## src/rtl/speicher_zugriff.sv

```systemverilog
// Load/store unit: byte/half/word access to a word RAM, sub-word stores as read-modify-write.
// Latency (zero-wait RAM, edges after accept): word access 3, sub-word store 5, accept error 1.
// Backpressure: one access in flight; Start is ignored while busy and in the Fertig cycle.
module speicher_zugriff #(
  parameter int WORDSIZE = 32,
  parameter int WORDS    = 32,
  parameter int TIMEOUT  = 16
) (
  input  logic                Clock,
  input  logic                Reset,
  input  logic                Start,
  input  logic                Schreiben,
  input  logic [1:0]          Breite,
  input  logic                Vorzeichen,
  input  logic [WORDSIZE-1:0] CpuAdresse,
  input  logic [WORDSIZE-1:0] CpuDatenRein,
  output logic [WORDSIZE-1:0] CpuDatenRaus,
  output logic                Fertig,
  output logic                Fehler,
  output logic                Beschaeftigt,
  output logic                RamLesenAn,
  output logic                RamSchreibenAn,
  output logic [WORDSIZE-1:0] RamAdresse,
  output logic [WORDSIZE-1:0] RamDatenRein,
  input  logic [WORDSIZE-1:0] RamDatenRaus,
  input  logic                RamDatenBereit,
  input  logic                RamDatenGeschrieben
);

  // Width of the acknowledge wait counter; it must hold TIMEOUT-1.
  localparam int CW = (TIMEOUT > 1) ? $clog2(TIMEOUT) : 1;
  localparam logic [CW-1:0]       LP_LETZTER = CW'(TIMEOUT - 1);
  localparam logic [WORDSIZE-1:0] LP_WORDS   = WORDSIZE'(WORDS);

  localparam logic [1:0] BR_BYTE = 2'b00;
  localparam logic [1:0] BR_HALB = 2'b01;
  localparam logic [1:0] BR_WORT = 2'b10;

  typedef enum logic [2:0] {
    S_IDLE,
    S_LESEN,
    S_LESEN_WARTEN,
    S_SCHREIBEN,
    S_SCHREIBEN_WARTEN,
    S_ENDE
  } state_t;

  state_t r_state;

  // Request latched at accept; only the bits used later are kept.
  logic                r_schreiben;
  logic [1:0]          r_breite;
  logic                r_vorzeichen;
  logic [1:0]          r_lane;
  logic [15:0]         r_daten;
  logic                r_fehler_int;
  logic [WORDSIZE-1:0] r_ergebnis;
  logic [CW-1:0]       r_warten;

  // Registered outputs.
  logic [WORDSIZE-1:0] r_daten_raus;
  logic                r_fertig;
  logic                r_fehler;
  logic                r_busy;
  logic                r_ram_lesen;
  logic                r_ram_schreiben;
  logic [WORDSIZE-1:0] r_ram_adresse;
  logic [WORDSIZE-1:0] r_ram_daten;

  // Accept-time checks on the raw request.
  logic                w_fehlausrichtung;
  logic                w_ausser_bereich;
  logic [WORDSIZE-1:0] w_wortadresse;

  // Lane extraction/merge on the RAM read word.
  logic [7:0]          w_byte;
  logic [15:0]         w_halb;
  logic [WORDSIZE-1:0] w_geladen;
  logic [WORDSIZE-1:0] w_gemischt;

  assign w_wortadresse = {2'b00, CpuAdresse[WORDSIZE-1:2]};

  // Classify the incoming request: illegal width, misalignment, or beyond the RAM depth.
  always_comb begin
    w_fehlausrichtung = 1'b0;
    case (Breite)
      BR_BYTE: w_fehlausrichtung = 1'b0;
      BR_HALB: w_fehlausrichtung = CpuAdresse[0];
      BR_WORT: w_fehlausrichtung = (CpuAdresse[1:0] != 2'b00);
      default: w_fehlausrichtung = 1'b1;
    endcase
    w_ausser_bereich = (w_wortadresse >= LP_WORDS);
  end

  // Select the addressed lane of the read word and sign- or zero-extend it.
  always_comb begin
    w_byte = RamDatenRaus[7:0];
    case (r_lane)
      2'd0:    w_byte = RamDatenRaus[7:0];
      2'd1:    w_byte = RamDatenRaus[15:8];
      2'd2:    w_byte = RamDatenRaus[23:16];
      default: w_byte = RamDatenRaus[31:24];
    endcase
    w_halb    = r_lane[1] ? RamDatenRaus[31:16] : RamDatenRaus[15:0];
    w_geladen = RamDatenRaus;
    case (r_breite)
      BR_BYTE: w_geladen = {{24{r_vorzeichen & w_byte[7]}}, w_byte};
      BR_HALB: w_geladen = {{16{r_vorzeichen & w_halb[15]}}, w_halb};
      default: w_geladen = RamDatenRaus;
    endcase
  end

  // Overlay the stored byte/half onto the word just read, leaving the other lanes intact.
  always_comb begin
    w_gemischt = RamDatenRaus;
    if (r_breite == BR_BYTE) begin
      case (r_lane)
        2'd0:    w_gemischt[7:0]   = r_daten[7:0];
        2'd1:    w_gemischt[15:8]  = r_daten[7:0];
        2'd2:    w_gemischt[23:16] = r_daten[7:0];
        default: w_gemischt[31:24] = r_daten[7:0];
      endcase
    end else if (r_breite == BR_HALB) begin
      if (r_lane[1]) begin
        w_gemischt[31:16] = r_daten;
      end else begin
        w_gemischt[15:0] = r_daten;
      end
    end
  end

  // Access sequencer; strobes, Fertig and the load result are one-cycle registered pulses.
  always_ff @(posedge Clock) begin
    if (Reset) begin
      r_state         <= S_IDLE;
      r_schreiben     <= 1'b0;
      r_breite        <= 2'b00;
      r_vorzeichen    <= 1'b0;
      r_lane          <= 2'b00;
      r_daten         <= '0;
      r_fehler_int    <= 1'b0;
      r_ergebnis      <= '0;
      r_warten        <= '0;
      r_daten_raus    <= '0;
      r_fertig        <= 1'b0;
      r_fehler        <= 1'b0;
      r_busy          <= 1'b0;
      r_ram_lesen     <= 1'b0;
      r_ram_schreiben <= 1'b0;
      r_ram_adresse   <= '0;
      r_ram_daten     <= '0;
    end else begin
      r_fertig        <= 1'b0;
      r_fehler        <= 1'b0;
      r_daten_raus    <= '0;
      r_ram_lesen     <= 1'b0;
      r_ram_schreiben <= 1'b0;

      case (r_state)
        S_IDLE: begin
          // The Fertig cycle is spent in IDLE; a new request is taken one cycle later.
          if (Start && !r_fertig) begin
            r_schreiben  <= Schreiben;
            r_breite     <= Breite;
            r_vorzeichen <= Vorzeichen;
            r_lane       <= CpuAdresse[1:0];
            r_daten      <= CpuDatenRein[15:0];
            r_ergebnis   <= '0;
            r_busy       <= 1'b1;
            if (w_fehlausrichtung || w_ausser_bereich) begin
              r_fehler_int <= 1'b1;
              r_state      <= S_ENDE;
            end else begin
              r_fehler_int  <= 1'b0;
              r_ram_adresse <= w_wortadresse;
              if (Schreiben && (Breite == BR_WORT)) begin
                r_ram_schreiben <= 1'b1;
                r_ram_daten     <= CpuDatenRein;
                r_state         <= S_SCHREIBEN;
              end else begin
                r_ram_lesen <= 1'b1;
                r_state     <= S_LESEN;
              end
            end
          end
        end

        S_LESEN: begin
          r_warten <= '0;
          r_state  <= S_LESEN_WARTEN;
        end

        S_LESEN_WARTEN: begin
          if (RamDatenBereit) begin
            if (r_schreiben) begin
              r_ram_daten     <= w_gemischt;
              r_ram_schreiben <= 1'b1;
              r_state         <= S_SCHREIBEN;
            end else begin
              r_ergebnis <= w_geladen;
              r_state    <= S_ENDE;
            end
          end else if (r_warten == LP_LETZTER) begin
            r_fehler_int <= 1'b1;
            r_state      <= S_ENDE;
          end else begin
            r_warten <= r_warten + CW'(1);
          end
        end

        S_SCHREIBEN: begin
          r_warten <= '0;
          r_state  <= S_SCHREIBEN_WARTEN;
        end

        S_SCHREIBEN_WARTEN: begin
          if (RamDatenGeschrieben) begin
            r_state <= S_ENDE;
          end else if (r_warten == LP_LETZTER) begin
            r_fehler_int <= 1'b1;
            r_state      <= S_ENDE;
          end else begin
            r_warten <= r_warten + CW'(1);
          end
        end

        S_ENDE: begin
          r_fertig     <= 1'b1;
          r_fehler     <= r_fehler_int;
          r_daten_raus <= (r_fehler_int || r_schreiben) ? '0 : r_ergebnis;
          r_busy       <= 1'b0;
          r_state      <= S_IDLE;
        end

        default: begin
          r_busy  <= 1'b0;
          r_state <= S_IDLE;
        end
      endcase
    end
  end

  assign CpuDatenRaus   = r_daten_raus;
  assign Fertig         = r_fertig;
  assign Fehler         = r_fehler;
  assign Beschaeftigt   = r_busy;
  assign RamLesenAn     = r_ram_lesen;
  assign RamSchreibenAn = r_ram_schreiben;
  assign RamAdresse     = r_ram_adresse;
  assign RamDatenRein   = r_ram_daten;

endmodule

```

## config.mk

```make
export PLATFORM = ihp-sg13g2
export DESIGN_NAME = speicher_zugriff
export DESIGN_NICKNAME = d
export VERILOG_FILES = /design/src/rtl/speicher_zugriff.sv
export SDC_FILE = /design/constraint.sdc
export NUM_CORES = 1
export LEC_CHECK = 0
export BUFFER_PORTS_ARGS = -buffer_cell sg13g2_buf_2
export CAP_MARGIN = 20
export CORE_MARGIN = 20
export CORE_UTILIZATION = 37
export CTS_CLUSTER_DIAMETER = 100
export DETAILED_ROUTE_END_ITERATION = 8
export PLACE_DENSITY = 0.67
export SLEW_MARGIN = 25
export SYNTH_ARGS = -nofsm -noshare
export SYNTH_HDL_FRONTEND = slang
export SYNTH_SLANG_ARGS = --single-unit
```

## constraint.sdc

```tcl
create_clock -name Clock -period 1.3 [get_ports Clock]
set_input_delay 0.26 -clock Clock [delete_from_list [all_inputs] [get_ports Clock]]
set_output_delay 0.26 -clock Clock [all_outputs]
set_load 0.01 [all_outputs]
```

Word level (Yosys, flattened, before mapping) --
Index checks and enable logic that the tools add are counted.
Word-level totals: register bits after elaboration 161, input bits 105, output and inout port bits 101, logic and storage cells 121
Operators by class: add/sub/neg operators 1, magnitude comparators 1, eq/ne operators 19, mux-type cells 50, bitwise gates (word level) 7, reductions and logical operators 26
Operators by type and width (number):
- 2-to-1 mux 32 bit | 10
- one-hot mux 32 bit (2 select lines) | 3
- 2-to-1 mux 16 bit | 3
- 2-to-1 mux 8 bit | 4
- greater-or-equal comparator 30 x 6 -> 1 bit (second input constant) | 1
- one-hot mux 8 bit (3 select lines) | 1
- 2-to-1 mux 3 bit | 6
- != test 2 bit (second input constant) | 8
- one-hot mux 3 bit (5 select lines) | 1
- 2-to-1 mux 1 bit | 13
- 2-to-1 mux 4 bit | 3
- one-hot mux 4 bit (3 select lines) | 1
- AND reduction 4 bit | 2
- OR reduction 4 bit | 2
- == test 2 x 1 -> 1 bit (second input constant) | 3
- == test 3 x 2 -> 1 bit (second input constant) | 2
- == test 3 bit (second input constant) | 2
- logical NOT 2 bit | 3
- one-hot mux 1 bit (3 select lines) | 2
- AND reduction 3 bit | 2
- AND reduction 6 bit | 1
- nonzero test 3 bit | 2
- OR reduction 3 bit | 2
- NOT 1 bit | 5
- other kinds (14) | 22

Depth between registers and ports, before layout --
Gate-level depths: netlist of run 1.
depth after elaboration 7, mapped depth 8, gate-level depth less buffers 5

Worst setup path before layout of run 1 --
OpenSTA, ideal clock, no wires.
path kind input to register, start point in CpuAdresse[12], end point reg r_ram_daten[20], in the netlist RamDatenRein[20], library setup time 0.118 ns, arrival time 1.100 ns, data required time 1.182 ns, setup slack 0.082 ns, stages 7, buffers on the path 2, cells stage by stage nor4_1 -> nand4_1 -> nor2b_1 -> a22oi_1 -> buf_4 -> buf_4 -> mux2_1
Between the ends: longest elaborated chain between the ends 4
Ends and longest elaborated chain:
- from (decl) | line 15 | input logic [WORDSIZE-1:0] CpuAdresse,
- greater-or-equal comparator 30 x 6 -> 1 bit | line 92 | w_ausser_bereich = (w_wortadresse >= LP_WORDS);
- logical OR 1 bit | line 170 | if (w_fehlausrichtung || w_ausser_bereich) begin
- != test 2 bit (no source line)
- AND reduction 6 bit (no source line)
- to (signal assigned) | line 178 | r_ram_daten <= CpuDatenRein;
- to (signal assigned) | line 196 | r_ram_daten <= w_gemischt;
- to (decl) | line 68 | logic [WORDSIZE-1:0] r_ram_daten;
Every way passes these cells. A chain may end at the register's enable or synchronous reset.

Worst setup path in the final report of run 1 --
start point reg r_state[0], end point reg r_ram_adresse[4], in the netlist RamAdresse[4]
Between the ends: longest elaborated chain between the ends 2
Ends and longest elaborated chain:
- from (decl) | line 48 | state_t r_state;
- from (signal assigned) | line 135 | r_state <= S_IDLE;
- from (signal assigned) | line 172 | r_state <= S_ENDE;
- from (signal assigned) | line 179 | r_state <= S_SCHREIBEN;
- logical NOT 3 bit | line 159 | case (r_state)
- AND reduction 3 bit (no source line)
- to (signal assigned) | line 175 | r_ram_adresse <= w_wortadresse;
- to (decl) | line 67 | logic [WORDSIZE-1:0] r_ram_adresse;
Every way passes these cells.

==> reports/results.ini, run 1 <==
[place]
place_congestion=0.5392
io_buffer_count=203
hpwl_um=31550
dpl_cell_area_mm2=0.01887
placed_cells=1324

[logic_synthesis]
synth_cell_types=32
muxShareOfSynthArea_pct=4.762
synth-compound-area-share_pct=14.33
synth-xor-area-share_pct=0.1944
syn_avg_cell_area_um2=16.80
yosys.area_share.simple_pct=22.91
synth_comb_area_leader=simple AND/OR/NAND/NOR gates
ys_seq_elements=161
ys_seq_area_share_pct=52.81
syn-cell-area_mm2=0.01494
yosys_warnings=1
syn-instance-count=889

[grt]
gr-total-overflow=0
antenna_found_initial=0
grt_use_total_pct=8.567
grt_max_degree=17
grt_pass1_vias=7765
grt_pass1_wl_um=55800

[cts]
cts.sinks=161
clkLatencyLatePin_ns=0.37
cts_max_path_buffers=3
clk_pin_slew_worst_paths_ns=0.03
htree_levels=5
cts_tree=done
numCtsBuffers=49
cts-root-buf=buf_8

[timing]
hold_viol_final=0
period_share_pct=96.39
fin_hold_ws_ns=0.05667
post-route-min-period_ns=1.253
worst_pin_slew_ns=0.2461
setup_violations=0
slew_violations=0
fanout_violations=1
finClkSkew_ns=0.01054
setup_tns_ns=0
maxSlewHeadroom_pct=90.18
fmax_mhz=798.1
rsz0062_at_grt=true

[critical_path]
r2r_slack_ns=0.05
crit_fanout=8
r2r-start=r_state[0]
ff2ff_path_depth=8
worstReg2RegEnd=RamAdresse[4]
cp-end-kind=register
critPathRequiredTime_ns=1.55
path_class=register to register
arrival_ns=1.50
cp-start-kind=register

[drt]
via_per_inst=5.595
wire_per_inst_um=27.81
first_iter_violations=502
wirelength_um=38570
ant_nets=0
vias=7760
dr.pass1.iters=5
drc=0

[finish]
area.growth.synth_to_final_pct=39.67
multi_input_area_mm2=0.006423
final_core_util_pct=52.90
drive_gt1_share_pct=25.67
final.fill_count=2248
stdcell_count=1387
ff_latch_area_mm2=0.007896
design_area_mm2=0.02086
nets=1493
diodes=0

[floorplanning]
chipHeight_um=240.9
fp-row-count=52
core_mm2=0.03944
initial_core_util_pct=37.87
io_pins=206
die_x_um=240.9
die_area_mm2=0.05804
well_tap_count=0

[outcome]
violations=fanout limit
status=finished with violations

[power]
powerDensity_mw_per_mm2=711.7
peakVddDrop_mv=18.96
p_leak_uw=1.291

[job]
maxCapViolations=0

[worst_hold_path]
worstHoldEndpoint=RamAdresse[2]
min_path_cells=3
min_from=CpuAdresse[4]
hold_path.class=primary input to register

[cell type report]
class	instances	share of cell area, %
Sequential cell	161	37.85
Multi-Input combinational cell	633	30.79
Timing Repair Buffer	367	18.12
Clock buffer	49	7.210
Tie cell	163	5.671
Inverter	13	0.3392
Clock inverter	1	0.02609
[timing repair]
item                       in CTS  in global routing
hold buffers                    0                  0
resized for setup               9                 49
setup buffers                   2                 13
setup endpoints to repair      19                 91
pin swaps                       2                 13
[cells by family after synthesis]
kind of cell	after synthesis
compound gates	213
flops	161
mux	37
other cells	2
simple gates	381
xor+xnor	2
buf+inv	93
[stage by stage]
| stage | setup slack [ns] | power (uW) |
|---|---|---|
| after floorplan | 0.08183 | 8495 |
| after global placement | -0.1658 | 9382 |
| after detailed placement | -0.4054 | 9424 |
| after CTS | 0.01155 | 14770 |
| after global routing | -0.06895 | 15370 |
| final | 0.04697 | 14850 |
[state kept, by name (all words and copies together) (netlist names), 2 cells and up]
name          count
r_daten          16
r_ergebnis       32
RamAdresse       30
r_lane            2
r_state           3
r_warten          4
r_breite          2
CpuDatenRaus     32
RamDatenRein     32
[worst max path at each step]
stage                    from               end  slack [ns]  depth (start not counted)
2_1_floorplan  CpuAdresse[12]  RamDatenRein[20]        0.08                          7
5_1_grt            r_state[0]  RamDatenRein[22]       -0.07                          8
4_1_cts            r_state[0]  RamDatenRein[23]        0.01                          9
3_5_place_dp   CpuAdresse[12]  RamDatenRein[19]       -0.41                         10
3_3_place_gp   CpuAdresse[12]  RamDatenRein[24]       -0.17                          9
6_report           r_state[0]     RamAdresse[4]        0.05                          8
[worst max-delay path, cell delays in order, from the launching register on]
cell	delay, ns
dfrbpq_2	0.20
nor3_2	0.12
nand4_1	0.16
buf_2	0.11
nor4_2	0.17
buf_2	0.14
buf_8	0.08
nand2_1	0.07
a21oi_2	0.07
[power by group]
part           switching (uW)  total (uW)  internal, uW
clock                    1670        5320          3650
sequential                161        7180          7020
combinational            1340        2340          1010
total                    3170       14800         11700
[metal layers]
layer	part of all wire [%]	track usage [%]	routed length (um)	vias to the layer above
Metal1	-	-	-	4039
Metal2	53	22.04	20410	3475
Metal3	43	13.15	16520	242
Metal4	4.2	0.04503	1601	4
Metal5	0.12	0	47	-
[cell usage in the layout (no fill, tap or decap), types with 3 or more instances in the layout]
master,instances
buf_2,231
tiehi,161
dfrbpq_1,156
buf_1,92
a21oi_1,88
nand2_1,87
and2_1,66
buf_8,61
o21ai_1,52
nor2b_1,47
a22oi_1,35
mux2_1,35
nor2_1,31
nand3_1,30
a21o_1,25
nand2b_1,23
buf_16,20
and3_1,19
nor3_1,17
inv_1,14
nand3b_1,13
buf_4,12
nor3_2,10
a221oi_1,10
nor4_1,9
or2_1,7
nand4_1,5
dfrbpq_2,5
nand2_2,3
nor2_2,3
nor2b_2,3
a21oi_2,3
[cell usage after synthesis (all sizes together)]
| cell | instances | area [um2] |
|---|---|---|
| nand2 | 90 | 653.2 |
| dfrbpq | 161 | 7887 |
| or2 | 8 | 72.58 |
| and4 | 1 | 14.52 |
| and2 | 67 | 607.8 |
| a21oi | 91 | 825.6 |
| nor3 | 27 | 259.5 |
| nand4 | 5 | 54.43 |
| xor2 | 2 | 29.03 |
| nand2b | 24 | 217.7 |
| a21o | 25 | 317.5 |
| nor2b | 50 | 453.6 |
| mux4 | 2 | 76.20 |
| or3 | 2 | 25.40 |
| tiehi | 1 | 7.258 |
| o21ai | 52 | 471.7 |
| and3 | 19 | 241.3 |
| inv | 13 | 70.76 |
| buf | 80 | 660.4 |
| nand3b | 13 | 165.1 |
| nand3 | 30 | 272.2 |
| nor4 | 11 | 130.6 |
| mux2 | 35 | 635.0 |
| a221oi | 10 | 145.2 |
| a22oi | 35 | 379.7 |
| nor2 | 34 | 254.0 |
| tielo | 1 | 7.258 |
Note: power is estimated with default switching activity, not from simulation.
==> run 2: changes to the inputs <==
Settings changed: REMOVE_ABC_BUFFERS set to 1.
==> reports/results.ini, run 2 (synthesis gave the netlist of run 1 again) <==
[critical_path]
worstPathCellList=nor3_2 -> nand4_1 -> buf_1 -> nor2b_1 -> a22oi_1 -> buf_8 -> buf_16 -> mux2_1  ; was nor3_2 -> nand4_1 -> buf_2 -> nor4_2 -> buf_2 -> buf_8 -> nand2_1 -> a21oi_2
cp-startpoint=r_state[1]  ; was r_state[0]
crit_fanout=8  ; unchanged
r2r-start=r_state[1]  ; was r_state[0]
ff2ff_path_depth=8  ; unchanged
cp_top_family=simple AND/OR/NAND/NOR gates  ; unchanged
arrival_ns=1.51  ; was 1.50 ns
path_class=register to register  ; unchanged
crit_end=RamDatenRein[26]  ; was RamAdresse[4]
critPathMaxStageDelay_ns=0.19  ; was 0.20 ns
slowest_stage=dfrbpq_2  ; unchanged
worstReg2RegEnd=RamDatenRein[26]  ; was RamAdresse[4]
path_buf_inv=3  ; unchanged
cp-start-kind=register  ; unchanged
cp-end-kind=register  ; unchanged
cp_num_cells=8  ; unchanged
critPathRequiredTime_ns=1.54  ; was 1.55 ns
r2r_slack_ns=0.03  ; was 0.05 ns

[drt]
wirelength_um=37070  ; was 38,570 um
via_per_inst=5.405  ; was 5.595
drc=0  ; unchanged
first_iter_violations=318  ; was 502
ant_nets=0  ; unchanged
dr.pass1.iters=4  ; was 5
vias=7507  ; was 7,760
wire_per_inst_um=26.68  ; was 27.81 um

[timing]
fanout_violations=1  ; unchanged
post-route-min-period_ns=1.266  ; was 1.253 ns
fmax_mhz=789.6  ; was 798.1 MHz
finClkSkew_ns=0.005776  ; was 0.01054 ns
worst_pin_slew_ns=0.2466  ; was 0.2461 ns
slew_violations=0  ; unchanged
period_share_pct=97.42  ; was 96.39%
hold_viol_final=0  ; unchanged
setup_violations=0  ; unchanged
maxSlewHeadroom_pct=90.16  ; was 90.18%
setup_ws_ns=0.03354  ; was 0.04697 ns
fin_hold_ws_ns=0.06416  ; was 0.05667 ns
rsz0062_at_grt=true  ; unchanged

[floorplanning]
die_area_mm2=0.05804  ; unchanged
core_mm2=0.03944  ; unchanged
fp-row-count=52  ; unchanged
well_tap_count=0  ; unchanged
chipHeight_um=240.9  ; unchanged
io_pins=206  ; unchanged
initial_core_util_pct=37.87  ; unchanged
die_x_um=240.9  ; unchanged

[power]
power.internal_uw=11680  ; about the same
powerDensity_mw_per_mm2=715.0  ; was 711.7 mW/mm2
swShare_pct=20.96  ; was 21.32%
peakVddDrop_mv=22.36  ; was 18.96 mV
clockPowerShare_pct=35.7  ; was 35.8%
p_switching_uw=3098  ; was 3165 uW
seqPwrFrac_pct=48.6  ; was 48.4%
p_leak_uw=1.300  ; was 1.291 uW
p_comb_share_pct=15.7  ; was 15.8%

[finish]
final_common_cell=buf_2  ; unchanged
final_core_util_pct=52.41  ; was 52.90%
nets=1495  ; was 1,493
final.fill_count=2260  ; was 2,248
layout_common_cells=buf_2, tiehi, dfrbpq_1  ; unchanged
drive_gt1_share_pct=23.90  ; was 25.67%
diodes=0  ; unchanged
design_area_mm2=0.02067  ; was 0.02086 mm2
area.growth.synth_to_final_pct=38.37  ; was 39.67%

[grt]
grt_pass1_wl_um=55070  ; was 55,800 um
grt_max_degree=17  ; unchanged
grt_use_total_pct=8.346  ; was 8.567%
antenna_found_initial=0  ; unchanged
grt_pass1_vias=7974  ; was 7,765
gr-total-overflow=0  ; unchanged

[place]
dpl_cell_area_mm2=0.01903  ; was 0.01887 mm2
hpwl_um=30430  ; was 31,550 um
io_buffer_count=203  ; unchanged
pre_cts_ws_ns=-0.1845  ; was -0.4054 ns
place_congestion=0.5906  ; was 0.5392

[cts]
cts.sinks=161  ; unchanged
numCtsBuffers=49  ; unchanged
clkLatencyLatePin_ns=0.37  ; about the same
htree_levels=5  ; unchanged
clk_pin_slew_worst_paths_ns=0.03  ; about the same
cts_tree=done  ; unchanged
cts_max_path_buffers=3  ; unchanged
cts-root-buf=buf_8  ; unchanged
cts_hold_buf=0  ; unchanged

[outcome]
status=finished with violations  ; unchanged
violations=fanout limit  ; unchanged

[job]
maxCapViolations=0  ; unchanged

[worst_hold_path]
hold_path.class=primary input to register  ; unchanged

==> run 2: cell count changes in the layout (fill, tap and decap cells not counted), moves of 4 or more <==
cell    previous run  this run
buf_1             92       100
buf_2            231       226
buf_4             12        17
buf_8             61        57
nor3_1            17        24
nor3_2            10         3
==> run 2: power by group through the flow <==
stage                     clock (uW)  combinational, uW  sequential [uW]
after floorplan                    0               1060             7250
after global placement             0               2230             7220
after detailed placement           0               2260             7230
after CTS                       5370               2280             7170
after global routing            5600               2560             7200
final                           5280               2320             7180
==> run 2: layout make-up <==
| type | instances | area (um2) | share of cell area [%] |
|---|---|---|---|
| clock buffer | 49 | 1504 | 7.278 |
| clock inverter | 1 | 5.443 | 0.02634 |
| inverter | 13 | 72.58 | 0.3512 |
| multi-input combinational | 633 | 6329 | 30.62 |
| sequential | 161 | 7894 | 38.20 |
| tie | 163 | 1183 | 5.724 |
| timing repair buffer | 369 | 3680 | 17.80 |
==> run 2: metrics by stage <==
step	TNS [ns]	instances	total power (uW)
4_1_cts	0	1382	14810
6_report	0	1389	14780
3_5_place_dp	-7.371	1332	9490
2_1_floorplan	-47.22	970	8314
5_1_grt	-1.264	1389	15350
3_3_place_gp	-5.151	1332	9453
==> run 2: how the worst min path moves through the flow <==
| stage | startpoint | end | cells past startpoint |
|---|---|---|---|
| final | CpuDatenRein[9] | r_daten[9] | 3 |
| after global routing | CpuDatenRein[13] | r_daten[13] | 3 |
| after CTS | CpuDatenRein[4] | r_daten[4] | 3 |
| after detailed placement | RamAdresse[15] | RamAdresse[15] | 1 |
| after global placement | r_ergebnis[10] | CpuDatenRaus[10] | 1 |
| after floorplan | r_ergebnis[0] | CpuDatenRaus[0] | 1 |
==> run 2: repair_timing <==
action	CTS	global route
endpoints found under the hold margin	0	0
setup endpoints to repair	0	90
setup buffers	0	7
resized for setup	0	13
==> run 2: worst register-to-register path, stage by stage (launching register included) <==
cell      delay (ns)
dfrbpq_2        0.19
nor3_2          0.15
nand4_1         0.17
buf_1           0.11
nor2b_1         0.06
a22oi_1         0.11
buf_8           0.14
buf_16          0.09
mux2_1          0.13
==> run 2: metal layers <==
layer,global-route usage [%],vias up,share of wire (%),wire [um]
Metal5,0,-,0.065,24
Metal2,19.79,3330,52,19120
Metal3,14.05,129,46,17170
Metal4,0.1501,4,2.0,747
Metal1,-,4044,-,-
==> run 3: changes to the inputs <==
Settings changed: GPL_TIMING_DRIVEN set to 0.
==> reports/results.ini, run 3 (synthesis gave the netlist of run 1 again) <==
[timing]
slew_violations=0  ; unchanged
setup_ws_ns=-0.05024  ; was 0.03354 ns
worst_pin_slew_ns=0.2646  ; was 0.2466 ns
finClkSkew_ns=0.02150  ; was 0.005776 ns
fin_hold_ws_ns=0.06221  ; was 0.06416 ns
post-route-min-period_ns=1.350  ; was 1.266 ns
hold_viol_final=0  ; unchanged
rsz0062_at_grt=true  ; unchanged
period_share_pct=103.9  ; was 97.42%
fanout_violations=1  ; unchanged
setup_violations=56  ; was 0
setup_tns_ns=-0.9828  ; was 0 ns
maxSlewHeadroom_pct=89.45  ; was 90.16%
fmax_mhz=740.6  ; was 789.6 MHz

[cts]
clkLatencyLatePin_ns=0.38  ; was 0.37 ns
cts_hold_buf=0  ; unchanged
clk_pin_slew_worst_paths_ns=0.03  ; about the same
cts.sinks=161  ; unchanged
cts-root-buf=buf_8  ; unchanged
numCtsBuffers=49  ; unchanged
cts_max_path_buffers=3  ; unchanged
cts_tree=done  ; unchanged
htree_levels=5  ; unchanged

[finish]
design_area_mm2=0.02111  ; was 0.02067 mm2
stdcell_count=1382  ; was 1,389
area.growth.synth_to_final_pct=41.33  ; was 38.37%
final_common_cell=buf_2  ; unchanged
drive_gt1_share_pct=27.13  ; was 23.90%
nets=1488  ; was 1,495
diodes=0  ; unchanged
layout_common_cells=buf_2, tiehi, dfrbpq_1  ; unchanged

[critical_path]
arrival_ns=1.60  ; was 1.51 ns
critPathRequiredTime_ns=1.55  ; was 1.54 ns
path_class=register to register  ; unchanged
cp-start-kind=register  ; unchanged
cp-end-kind=register  ; unchanged
crit_fanout=8  ; unchanged

[power]
swShare_pct=21.91  ; was 20.96%
clockPowerShare_pct=35.1  ; was 35.7%
powerDensity_mw_per_mm2=720.0  ; was 715.0 mW/mm2
p_leak_uw=1.286  ; was 1.300 uW
power.internal_uw=11870  ; was 11,680 uW
p_comb_share_pct=17.7  ; was 15.7%
peakVddDrop_mv=32.39  ; was 22.36 mV
p_switching_uw=3330  ; was 3098 uW
seqPwrFrac_pct=47.2  ; was 48.6%

[outcome]
status=finished with violations  ; unchanged
violations=fanout limit, setup timing  ; was fanout limit

[grt]
grt_use_total_pct=9.131  ; was 8.346%
gr-total-overflow=0  ; unchanged
grt_pass1_vias=8067  ; was 7,974
antenna_found_initial=0  ; unchanged
grt_max_degree=17  ; unchanged
grt_pass1_wl_um=59770  ; was 55,070 um

[place]
hpwl_um=31380  ; was 30,430 um
place_congestion=0.5851  ; was 0.5906
pre_cts_ws_ns=-0.9264  ; was -0.1845 ns
dpl_cell_area_mm2=0.01806  ; was 0.01903 mm2
io_buffer_count=203  ; unchanged
placed_cells=1279  ; was 1,332

[floorplanning]
chipHeight_um=240.9  ; unchanged
well_tap_count=0  ; unchanged
io_pins=206  ; unchanged
die_x_um=240.9  ; unchanged
initial_core_util_pct=37.87  ; unchanged
die_area_mm2=0.05804  ; unchanged
fp-row-count=52  ; unchanged
core_mm2=0.03944  ; unchanged

[drt]
vias=7945  ; was 7,507
first_iter_violations=392  ; was 318
ant_nets=0  ; unchanged
wire_per_inst_um=29.70  ; was 26.68 um
wirelength_um=41050  ; was 37,070 um
via_per_inst=5.749  ; was 5.405
dr.pass1.iters=5  ; was 4
drc=0  ; unchanged

[job]
maxCapViolations=0  ; unchanged

[worst_hold_path]
hold_path.class=primary input to register  ; unchanged

-- run 3: changes by cell type in the layout (fill, tap and decap cells not counted), moves of 5 or more --
cell,delta
buf_1,-25
buf_16,+6
buf_4,+6
buf_8,+6
nand2_1,-5
nand2_2,+5
nor3_1,-6
nor3_2,+6
-- run 3: worst paths after layout --
kind	from	end	slack [ns]	cells past startpoint
worst max-delay path	r_state[0]	r_ergebnis[29]	-0.05	11
worst min-delay path	CpuAdresse[5]	RamAdresse[3]	0.06	3
worst max register to register	r_state[0]	r_ergebnis[29]	-0.05	11
worst min register to register	r_ergebnis[3]	CpuDatenRaus[3]	0.25	1
-- run 3: critical path, stage by stage, from the launching register on --
cell	delay, ns
dfrbpq_2	0.19
buf_8	0.08
buf_2	0.08
nor2_2	0.07
buf_1	0.09
nand3_1	0.14
buf_4	0.14
nor2_2	0.09
buf_2	0.12
buf_8	0.09
a22oi_1	0.06
a21oi_1	0.09
-- run 3: repair_timing --
item | in CTS | in global routing
setup buffers | 28 | 37
resized for setup | 140 | 62
cloned | 0 | 0
setup endpoints to repair | 141 | 122
pin swaps | 16 | 41
-- run 3: final cells by class --
| type | count | area (um2) |
|---|---|---|
| Inverter | 13 | 76.20 |
| Tie cell | 163 | 1183 |
| Clock inverter | 1 | 5.443 |
| Fill cell | 2228 | 18330 |
| Multi-Input combinational cell | 633 | 6443 |
| Timing Repair Buffer | 362 | 3999 |
| Sequential cell | 161 | 7898 |
| Clock buffer | 49 | 1504 |
-- run 3: metrics by stage --
step                utilization, %  power (uW)
floorplan                        -        8314
global placement             43.83        8931
detailed placement           45.78        9183
CTS                          51.83       14920
global route                 53.52       15750
finish                       53.52       15200
-- run 3: metal layers --
| layer | vias to the layer above | global-route usage [%] | routed length [um] |
|---|---|---|---|
| Metal5 | - | 0 | 0 |
| Metal4 | 0 | 0.6604 | 2277 |
| Metal3 | 319 | 14.82 | 18490 |
| Metal2 | 3592 | 21.86 | 20270 |
| Metal1 | 4034 | - | - |
-- run 3: power groups by stage --
stage,clock [uW],sequential [uW],combinational (uW)
4_1_cts,5420,7160,2340
5_1_grt,5660,7180,2910
2_1_floorplan,0,7250,1060
3_3_place_gp,0,7330,1600
6_report,5330,7170,2700
3_5_place_dp,0,7200,1980
